==> config.mk <==
export PLATFORM = asap7
export DESIGN_NAME = exe_result_mux
export DESIGN_NICKNAME = d
export VERILOG_FILES = /design/src/rtl/exe_result_mux.sv
export SDC_FILE = /design/constraint.sdc
export NUM_CORES = 1
export LEC_CHECK = 0
export BUFFER_PORTS_ARGS = -buffer_cell BUFx2_ASAP7_75t_R
export CORE_MARGIN = 3
export CORE_UTILIZATION = 50
export CORNER = TC
export DETAILED_ROUTE_END_ITERATION = 6
export PLACE_DENSITY = 0.8
export SLEW_MARGIN = 20
export SYNTH_ARGS = -nofsm -noshare
export SYNTH_HDL_FRONTEND = slang
export SYNTH_SLANG_ARGS = --single-unit
==> constraint.sdc <==
# times in ps, capacitances in fF
create_clock -name clk -period 585 [get_ports clk]
set_input_delay 0 -clock clk [delete_from_list [all_inputs] [get_ports clk]]
set_output_delay 0 -clock clk [all_outputs]
set_load 2 [all_outputs]
==> src/rtl/exe_result_mux.sv <==
// EXE-stage result selector with EXE/MEM result register.
// Multi-cycle sources park the block in WAIT_MC until their done flag rises.
module exe_result_mux #(
    parameter int                 DATA_W  = 32,
    parameter int                 NUM_SRC = 4,
    parameter int                 SEL_W   = $clog2(NUM_SRC),
    parameter logic [NUM_SRC-1:0] MC_MASK = {1'b1, {(NUM_SRC-1){1'b0}}}
) (
    input  logic                      clk,
    input  logic                      rst,
    input  logic                      in_valid,
    input  logic [SEL_W-1:0]          src_sel,
    input  logic [NUM_SRC*DATA_W-1:0] src_data,
    input  logic [NUM_SRC-1:0]        src_done,
    input  logic                      stall_in,
    input  logic                      flush,
    output logic                      out_valid,
    output logic [DATA_W-1:0]         out_data,
    output logic                      busy,
    output logic                      sel_err
);

    localparam logic [0:0] IDLE    = 1'b0;
    localparam logic [0:0] WAIT_MC = 1'b1;

    logic [0:0]        state;
    logic [SEL_W-1:0]  sel_q;

    logic [DATA_W-1:0] sel_data;
    logic              sel_mc;
    logic              sel_done;
    logic              sel_ok;
    logic [DATA_W-1:0] q_data;
    logic              q_done;

    // Out-of-range selects fall through with zero data and no MC flag.
    always_comb begin
        sel_data = '0;
        sel_mc   = 1'b0;
        sel_done = 1'b0;
        sel_ok   = 1'b0;
        q_data   = '0;
        q_done   = 1'b0;
        for (int i = 0; i < NUM_SRC; i++) begin
            if (src_sel == SEL_W'(i)) begin
                sel_data = src_data[i*DATA_W +: DATA_W];
                sel_mc   = MC_MASK[i];
                sel_done = src_done[i];
                sel_ok   = 1'b1;
            end
            if (sel_q == SEL_W'(i)) begin
                q_data = src_data[i*DATA_W +: DATA_W];
                q_done = src_done[i];
            end
        end
    end

    logic idle;
    logic mc_pending;
    logic accept;
    logic go_wait;

    assign idle       = (state == IDLE);
    assign mc_pending = in_valid & sel_mc & ~sel_done;
    assign accept     = idle & in_valid & ~stall_in & ~flush
                      & (~sel_mc | sel_done);
    assign go_wait    = idle & mc_pending & ~stall_in & ~flush;

    assign busy = stall_in
                | (~idle & ~(q_done & ~flush))
                | (idle & mc_pending & ~flush);

    always_ff @(posedge clk or posedge rst) begin
        if (rst) begin
            state     <= IDLE;
            sel_q     <= '0;
            out_valid <= 1'b0;
            out_data  <= '0;
            sel_err   <= 1'b0;
        end else begin
            sel_err <= accept & ~sel_ok;
            if (idle) begin
                if (flush) begin
                    out_valid <= 1'b0;
                end else if (accept) begin
                    out_data  <= sel_data;
                    out_valid <= 1'b1;
                end else if (go_wait) begin
                    state     <= WAIT_MC;
                    sel_q     <= src_sel;
                    out_valid <= 1'b0;
                end else if (!stall_in) begin
                    out_valid <= 1'b0;
                end
            end else begin
                if (flush) begin
                    state     <= IDLE;
                    out_valid <= 1'b0;
                end else if (q_done && !stall_in) begin
                    state     <= IDLE;
                    out_data  <= q_data;
                    out_valid <= 1'b1;
                end else if (!stall_in) begin
                    out_valid <= 1'b0;
                end
            end
        end
    end

endmodule
==> results.py, run 1 <==
metrics = {
    "final_layout": {
        "seq_area_um2": 13.6,
        "final_util_pct": 63.7,
        "final_area_um2": 79.6,
        "drive_gt1_share_pct": 47.8,
        "fillers": 707,
        "diodes": 0,
        "fin_nets": 925,
        "multi_input_area_um2": 41.1,
        "syn2layout_area_growth_pct": 23.6,
    },
    "timing": {
        "fin_skew_ps": 2.51,
        "fin_crit_sh_pct": 69.9,
        "fin_ws_ps": 176,
        "worstMarginPinSlew_ps": 193,
        "fin_crit_ps": 409,
        "setup_viol": 0,
        "tns_ps": 0,
        "max_freq_mhz": 2450,
        "rsz0062_at_grt": "false",
        "slew_violations": 0,
        "whs_ps": -0.749,
        "hold_violations": 1,
        "max_slew_margin_pct": 39.7,
    },
    "power": {
        "pwr_density_cell_mw_per_mm2": 4340,
        "leakage_uw": 0.0591,
        "vdd_drop_max_v": 0.00248,
    },
    "logic_synthesis": {
        "synth.area.top_cells": "DFFASRHQNx1, OA211x2, NAND2x1",
        "yosys.cell_count.top_type": "INVx1",
        "seq_area_frac_synth_pct": 21.2,
        "async_reset_ff_share_pct": 100,
        "synth_cell_types": 30,
        "ys.warnings.count": 1,
        "synthTopCellsByCount": "INVx1, OA211x2, NAND2x1, DFFASRHQNx1, BUFx2",
        "synthFlopType": "DFFASRHQNx1",
        "syn_area_um2": 64.4,
        "ys_ff_latch": 36,
        "yosysTopAreaCell": "DFFASRHQNx1",
        "synthCells": 586,
        "syn_avg_cell_area_um2": 0.110,
        "synth.top_cell.area_share_pct": 21.2,
    },
    "min_path": {
        "hold_class": "in -> reg",
    },
    "die": {
        "dieWidth_um": 17.4,
        "rows": 41,
        "start_util_pct": 51.6,
        "die_h_um": 17.4,
        "io_pins": 174,
        "dieArea_um2": 301,
        "core_area_um2": 125,
    },
    "critical_path": {
        "crit_path_start_kind": "register",
        "critPathMaxFanout": 38,
        "endpoint_kind": "register",
        "cp.required_ps": 623,
        "worstSetupPathType": "reg -> reg",
        "arrival_ps": 447,
    },
    "outcome": {
        "violations": "hold timing",
        "status": "finished, violations left",
    },
    "cts": {
        "cts_sinks": 36,
        "cts_resized": 0,
        "clkLatencyLatePin_ps": 56,
        "root_buffer": "BUFx4",
        "cts_inserted_buffers": 5,
        "clockBufferDepth": 2,
        "cts_tree": "built",
        "htreeDepth": 2,
        "path_clk_slew_ps": 22,
    },
    "routing": {
        "drtPass1Iterations": 4,
        "postRouteAntennaNets": 0,
        "wl_per_cell_um": 2.51,
        "drc_errors": 0,
        "drtIter0Drc": 220,
        "via_per_inst": 7.47,
        "routed_wl_um": 2180,
        "vias": 6484,
    },
    "placed_design": {
        "io_buffers": 172,
        "place.gp.congestion": 0.542,
        "dpl-instance-area_um2": 76.4,
        "dp_hpwl_um": 1650,
        "dp_slack_ps": 183,
    },
    "global_routing": {
        "grt_usage_pct": 8.31,
        "grt_max_degree": 46,
        "grt_overflow": 0,
        "grt_pass1_wl_um": 3200,
        "grt_pass1_vias": 6001,
    },
    "job": {
        "maxCapViolations": 0,
    },
}
-- sequential cells by signal, summed over array words and instances (netlist names) --
register / cells
out_valid: 1
state: 1
sel_q: 2
out_data: 32
-- final timing paths --
path,depth (start not counted),slack (ps),from,end
max,6,176,sel_q[1],out_data[2]
min,6,-0.7,src_data[82],out_data[18]
max reg2reg,6,176,sel_q[1],out_data[2]
min reg2reg,1,57,out_data[7],out_data[7]
max in group asynchronous,5,539,rst,out_data[28]
min in group asynchronous,5,9,rst,out_data[7]
-- routing by layer --
layer	GRT usage, %	vias up	share of wire, %	routed length (um)
M6	0	2	0	0
M4	4.36	130	16	346
M1	-	2410	-	-
M5	6.10	2	12	264
M3	15.3	583	43	940
M7	0	-	0	0
M2	15.4	3357	29	628
-- repair_timing --
action                                 in CTS  in global routing
setup buffers                               0                  0
hold buffers                               33                  0
endpoints found under the hold margin      52                  0
-- layout by cell type (no fill, tap or decap), types with 12 or more instances in the layout --
cell type / count
AND2x2: 25
AND3x1: 27
AND4x1: 14
AO21x1: 22
AO222x2: 12
AOI21x1: 27
BUFx2: 206
DFFASRHQNx1: 36
INVx1: 96
NAND2x1: 61
NOR2x1: 16
OA211x2: 80
OA21x2: 20
OAI21x1: 20
OR3x1: 26
OR4x1: 25
TIEHIx1: 36
-- kinds of logic after synthesis --
| group | synth area share (%) |
|---|---|
| AOI/OAI and AO/OA | 34.8 |
| buffers and inverters | 14.9 |
| DFF | 21.2 |
| other | 0.136 |
| and+or+nand+nor | 29.0 |
-- final cells by class --
| cell class | count | area share, % |
|---|---|---|
| Clock buffer | 7 | 0.989 |
| Inverter | 99 | 5.49 |
| Multi-Input combinational cell | 394 | 51.6 |
| Sequential cell | 36 | 17.1 |
| Tap cell | 82 | 3.00 |
| Tie cell | 37 | 2.03 |
| Timing Repair Buffer | 213 | 19.7 |
-- report_power, final --
| part | switching, uW | internal [uW] | leakage [uW] |
|---|---|---|---|
| Sequential | 12.7 | 86.1 | 0.00675 |
| Combinational | 101 | 97.2 | 0.0514 |
| Clock | 24.7 | 24.3 | 0.000972 |
-- per-stage QoR --
| step | cells | power, uW | hold slack [ps] |
|---|---|---|---|
| after floorplan | 621 | 254 | 12.4 |
| after global placement | 828 | 290 | 34.9 |
| after detailed placement | 828 | 294 | 36.1 |
| after CTS | 868 | 346 | 0.0155 |
| after global routing | 868 | 359 | 0.124 |
| final | 868 | 346 | -0.749 |
-- worst max-delay path, stage by stage (launching register included) --
cell and delay (ps):
DFFASRHQNx1 131, BUFx3 77, OR2x2 72, NOR2x1 20
OR4x1 39, AND4x1 23, AOI21x1 14
No activity file was read; power rests on OpenSTA's default activity.
==> inputs of run 2 (changes only) <==
ABC_AREA = 1   (was unset)
PLACE_DENSITY = 0.78   (was 0.8)
clock period = 390 ps   (was 585 ps; I/O delays follow)
==> results.py, run 2 <==
metrics = {
    "outcome": {
        "status": "finished, violations left",
        "violations": "hold timing",
    },
    "timing": {
        "fin_crit_ps": 333,
        "max_freq_mhz": 3000,
        "slew_violations": 0,
        "fin_crit_sh_pct": 85.4,
        "tns_ps": 0,
        "worstMarginPinSlew_ps": 177,
        "hold_violations": 4,
        "setup_viol": 0,
        "max_slew_margin_pct": 44.7,
        "fin_skew_ps": 3.20,
        "whs_ps": -1.92,
        "rsz0062_at_grt": "false",
    },
    "critical_path": {
        "endpoint_kind": "register",
        "crit_path_frequent_cell": "BUFx3",
        "reg2regPathDepth": 8,
        "cp.required_ps": 429,
        "cp_num_buf_inv": 2,
        "crit_chain": "BUFx3 > NOR3x1 > NOR2x1 > NAND2x1 > AOI21x1 > BUFx3 > OAI21x1 > NAND2x2",
        "worstReg2RegStart": "sel_q[0]",
        "crit_path_start_kind": "register",
        "path_delay_family": "flip-flops",
        "cp-startpoint": "sel_q[0]",
        "cp-endpoint": "out_data[8]",
        "critPathSlowestCell": "DFFASRHQNx1",
        "arrival_ps": 372,
        "worstSetupPathType": "reg -> reg",
        "cp.depth": 8,
        "worstReg2RegEnd": "out_data[8]",
        "critPathMaxFanout": 24,
        "regToRegSetupSlack_ps": 57,
        "slowest_delay_ps": 107,
    },
    "global_routing": {
        "grt_usage_pct": 7.86,
        "grt_max_degree": 33,
        "grt_pass1_vias": 6020,
        "grt_overflow": 0,
        "grt_pass1_wl_um": 3340,
    },
    "placed_design": {
        "io_buffers": 172,
        "placed_cells": 941,
        "place.gp.congestion": 0.566,
        "dp_hpwl_um": 1860,
    },
    "job": {
        "maxCapViolations": 0,
    },
    "cts": {
        "root_buffer": "BUFx4",
        "cts_tree": "built",
        "cts-hold-fix-buffers": 7,
        "path_clk_slew_ps": 23,
        "cts_setup_buffers": 0,
        "cts_inserted_buffers": 5,
        "cts_sinks": 36,
        "clkLatencyLatePin_ps": 56,
        "clockBufferDepth": 2,
        "htreeDepth": 2,
        "cts_resized": 0,
    },
    "routing": {
        "wl_per_cell_um": 2.30,
        "drc_errors": 0,
        "via_per_inst": 6.66,
        "vias": 6368,
        "postRouteAntennaNets": 0,
        "drtPass1Iterations": 4,
        "drtIter0Drc": 59,
        "routed_wl_um": 2200,
    },
    "die": {
        "io_pins": 174,
        "rows": 44,
        "die_h_um": 18.3,
        "dieWidth_um": 18.3,
        "start_util_pct": 51.8,
        "dieArea_um2": 334,
        "core_area_um2": 146,
    },
    "logic_synthesis": {
        "synth_cell_types": 29,
        "syn_area_um2": 75.5,
        "synthFlopType": "DFFASRHQNx1",
        "async_reset_ff_share_pct": 100,
        "seq_area_frac_synth_pct": 18.1,
        "ys_ff_latch": 36,
        "synth.top_cell.area_share_pct": 20.6,
        "ys.warnings.count": 1,
        "synthTopCellsByCount": "INVx1, OAI21x1, OAI22x1, NAND2x1, NAND2x2",
        "yosys.cell_count.top_type": "INVx1",
        "synthCells": 665,
        "syn_avg_cell_area_um2": 0.113,
        "yosysTopAreaCell": "OAI21x1",
        "synth.area.top_cells": "OAI21x1, DFFASRHQNx1, OAI22x1",
    },
    "final_layout": {
        "drive_gt1_share_pct": 34.6,
        "final_util_pct": 62.8,
        "layout_common_cells": "BUFx2, INVx1, OAI21x1, OAI22x1, NAND2x1",
        "final_common_cell": "BUFx2",
        "reg.largest.list": "out_data (32), sel_q (2)",
        "largest_reg_flops": 32,
        "fin_cells": 956,
        "largest_register": "out_data",
        "fin_nets": 1006,
        "syn2layout_area_growth_pct": 21.2,
        "diodes": 0,
    },
    "min_path": {
        "hold_class": "in -> async",
    },
    "power": {
        "vdd_drop_max_v": 0.00175,
        "pwr_density_cell_mw_per_mm2": 5000,
        "leakage_uw": 0.0696,
    },
}
run 2: changes by cell type in the layout (fill, tap and decap cells not counted), moves of 26 or more:
cell | before | now
BUFx2 | 206 | 180
INVx1 | 96 | 162
NAND2x2 | 1 | 65
OA211x2 | 80 | 0
OAI21x1 | 20 | 133
OAI22x1 | 0 | 76
run 2: metrics by stage:
step / total power (uW) / setup WS [ps] / cell area (um2) / hold WS [ps]
after floorplan: 310 / 106 / 77.0 / 11.1
after global placement: 384 / 65.4 / 90.0 / 32.2
after detailed placement: 387 / 63.2 / 90.0 / 32.5
after CTS: 463 / 62.0 / 91.4 / 0.691
after global routing: 479 / 48.1 / 91.4 / 4.53
final: 457 / 57.0 / 91.4 / -1.92
run 2: cells by family (layout without fill, tap and decap cells):
family | Yosys count | in the layout | synth area share [%]
AND/OR/NAND/NOR | 163 | 163 | 25.3
buffers and inverters | 211 | 379 | 15.6
flip-flops | 36 | 36 | 18.1
AO/OA/AOI/OAI | 253 | 253 | 40.9
other | 2 | 37 | 0.116
run 2: cell type report:
type / instances / area [um2]
fill: 870 / 54.2
multi-input combinational: 416 / 49.9
timing repair buffer: 203 / 15.3
sequential: 36 / 13.6
inverter: 168 / 7.52
tap: 88 / 2.57
tie: 37 / 1.62
clock buffer: 7 / 0.787
clock inverter: 1 / 0.0729
run 2: layer usage:
metal / global-route usage (%) / wire length [um] / vias up
M1: - / - / 2502
M2: 14.9 / 655 / 3254
M3: 12.8 / 865 / 460
M4: 4.88 / 360 / 134
M5: 6.84 / 319 / 10
M6: 0 / 0 / 8
M7: 0 / 0 / -
run 2: tightest hold or removal path, stage by stage:
cell and delay (ps):
BUFx2 15, BUFx2 17, INVx1 66
run 2: power by group:
part	leakage (uW)	total (uW)	switching (uW)	internal (uW)
sequential	0.00596	131	7.42	123
clock	0.00105	76.3	38.9	37.5
combinational	0.0626	251	155	95.1
total	0.0696	457	202	256
run 2: worst min-delay path by stage:
stage | startpoint | cells past startpoint | endpoint
6_report | rst | 3 | out_data[1]
2_1_floorplan | stall_in | 1 | out_valid
4_1_cts | rst | 3 | out_data[7]
3_5_place_dp | stall_in | 2 | out_valid
5_1_grt | src_data[29] | 7 | out_data[29]
3_3_place_gp | stall_in | 2 | out_valid
==> inputs of run 3 (changes only) <==
ABC_AREA = unset   (was 1)
CORE_ASPECT_RATIO = 0.6   (was unset)
PLACE_DENSITY = 0.8   (was 0.78)
==> results.py, run 3 (synthesis results as in run 1) <==
metrics = {
    "outcome": {
        "status": "complete, no violations",
    },
    "die": {
        "start_util_pct": 52.8,
        "die_h_um": 14.8,
        "dieArea_um2": 306,
        "io_pins": 174,
        "rows": 31,
        "dieWidth_um": 20.7,
        "core_area_um2": 122,
    },
    "final_layout": {
        "syn2layout_area_growth_pct": 23.9,
        "largest_register": "out_data",
        "largest_reg_flops": 32,
        "diodes": 0,
        "drive_gt1_share_pct": 48.4,
        "final_common_cell": "BUFx2",
        "fin_nets": 934,
        "final_area_um2": 79.8,
        "layout_common_cells": "BUFx2, INVx1, OA211x2, NAND2x1",
        "reg.largest.list": "out_data (32), sel_q (2)",
        "fillers": 696,
    },
    "power": {
        "pwr_density_cell_mw_per_mm2": 6570,
        "p_comb_share_pct": 58.1,
        "p_sw_uw": 209,
        "pwr-share-clk_pct": 14.2,
        "seqPwrFrac_pct": 27.6,
        "leakage_uw": 0.0601,
        "cell_internal_pwr_uw": 315,
        "vdd_drop_max_v": 0.00261,
        "switching_share_pct": 39.9,
    },
    "timing": {
        "max_slew_margin_pct": 49.4,
        "fin_crit_sh_pct": 82.9,
        "slew_violations": 0,
        "whs_ps": 0.375,
        "setup_viol": 0,
        "max_freq_mhz": 3090,
        "hold_violations": 0,
        "fin_skew_ps": 3.70,
        "tns_ps": 0,
        "worstMarginPinSlew_ps": 162,
        "rsz0062_at_grt": "false",
        "fin_crit_ps": 323,
    },
    "global_routing": {
        "grt_max_degree": 53,
        "grt_overflow": 0,
        "grt_usage_pct": 8.38,
        "grt_pass1_vias": 5959,
        "grt_pass1_wl_um": 3250,
    },
    "routing": {
        "drtIter0Drc": 193,
        "via_per_inst": 7.64,
        "drc_errors": 0,
        "wl_per_cell_um": 2.59,
        "drtPass1Iterations": 4,
        "vias": 6550,
        "routed_wl_um": 2220,
        "postRouteAntennaNets": 0,
    },
    "critical_path": {
        "cp.required_ps": 430,
        "arrival_ps": 363,
        "endpoint_kind": "register",
        "crit_path_start_kind": "register",
        "critPathMaxFanout": 39,
        "worstSetupPathType": "reg -> reg",
    },
    "cts": {
        "path_clk_slew_ps": 24,
        "clockBufferDepth": 2,
        "cts_sinks": 36,
        "cts_setup_buffers": 0,
        "htreeDepth": 2,
        "cts_tree": "built",
        "clkLatencyLatePin_ps": 56,
        "cts_inserted_buffers": 5,
        "root_buffer": "BUFx4",
        "cts_resized": 0,
    },
    "placed_design": {
        "place.gp.congestion": 0.573,
        "dp_hpwl_um": 1740,
        "io_buffers": 172,
        "dpl-instance-area_um2": 76.4,
    },
    "job": {
        "maxCapViolations": 0,
    },
    "min_path": {
        "hold_class": "in -> reg",
    },
}
run 3: cell types whose count changed in the layout (fill, tap and decap cells not counted), sizes merged, moves of 12 or more:
cell   delta
AND3     +25
OR3      +17
OAI21   -113
BUF      +19
OAI22    -76
INV      -70
AND4     +14
AND2     +26
AOI21    +20
NAND2    -70
AO222    +12
OA211    +80
OR4      +24
run 3: repair_timing:
action,in CTS,in global routing
endpoints found under the setup margin,0,0
hold buffers,36,0
endpoints found under the hold margin,52,0
run 3: layout make-up:
cell class,instances,area (um2),share of cell area [%]
Multi-Input combinational cell,394,41.1,51.5
Timing Repair Buffer,222,16.5,20.7
Sequential cell,36,13.6,17.1
Inverter,99,4.37,5.48
Tap cell,62,1.81,2.26
Tie cell,37,1.62,2.03
Clock buffer,7,0.787,0.986
run 3: metal layers:
layer | vias to the layer above | GRT usage, % | routed length, um
M7 | - | 0 | 0
M6 | 0 | 0 | 0
M5 | 0 | 4.40 | 192
M4 | 117 | 5.58 | 418
M3 | 631 | 13.9 | 867
M2 | 3374 | 17.6 | 738
M1 | 2428 | - | -
run 3: path summary, 6_finish.rpt:
check | endpoint | cells after the start | from | slack (ps)
hold / removal | out_data[24] | 6 | src_data[120] | 0.4
setup / recovery | out_data[10] | 8 | sel_q[0] | 67
min in group asynchronous | out_data[8] | 5 | rst | 12
hold reg to reg | out_data[21] | 1 | out_data[21] | 57
max in group asynchronous | out_data[29] | 5 | rst | 344
setup reg to reg | out_data[10] | 8 | sel_q[0] | 67
run 3: worst max-delay path, stage by stage (launching register included):
cell         delay, ps
DFFASRHQNx1         62
BUFx3               32
INVx1               15
BUFx3               49
OA211x2             69
OAI21x1             17
OAI21x1             13
BUFx2               22
AOI21x1             11
run 3: power groups by stage:
stage	Clock (uW)	Combinational [uW]	Sequential (uW)
floorplan	0	235	145
global placement	0	292	147
detailed placement	0	296	148
CTS	74.4	305	145
global route	79.1	320	146
finish	74.6	305	145
run 3: per-stage QoR:
step	cells	total power (uW)	util (%)	setup WS [ps]
after floorplan	621	380	-	119
after global placement	814	439	62.6	88.1
after detailed placement	814	444	62.6	83.8
after CTS	857	524	65.4	79.6
after global routing	857	545	65.4	59.9
final	857	524	65.4	66.9
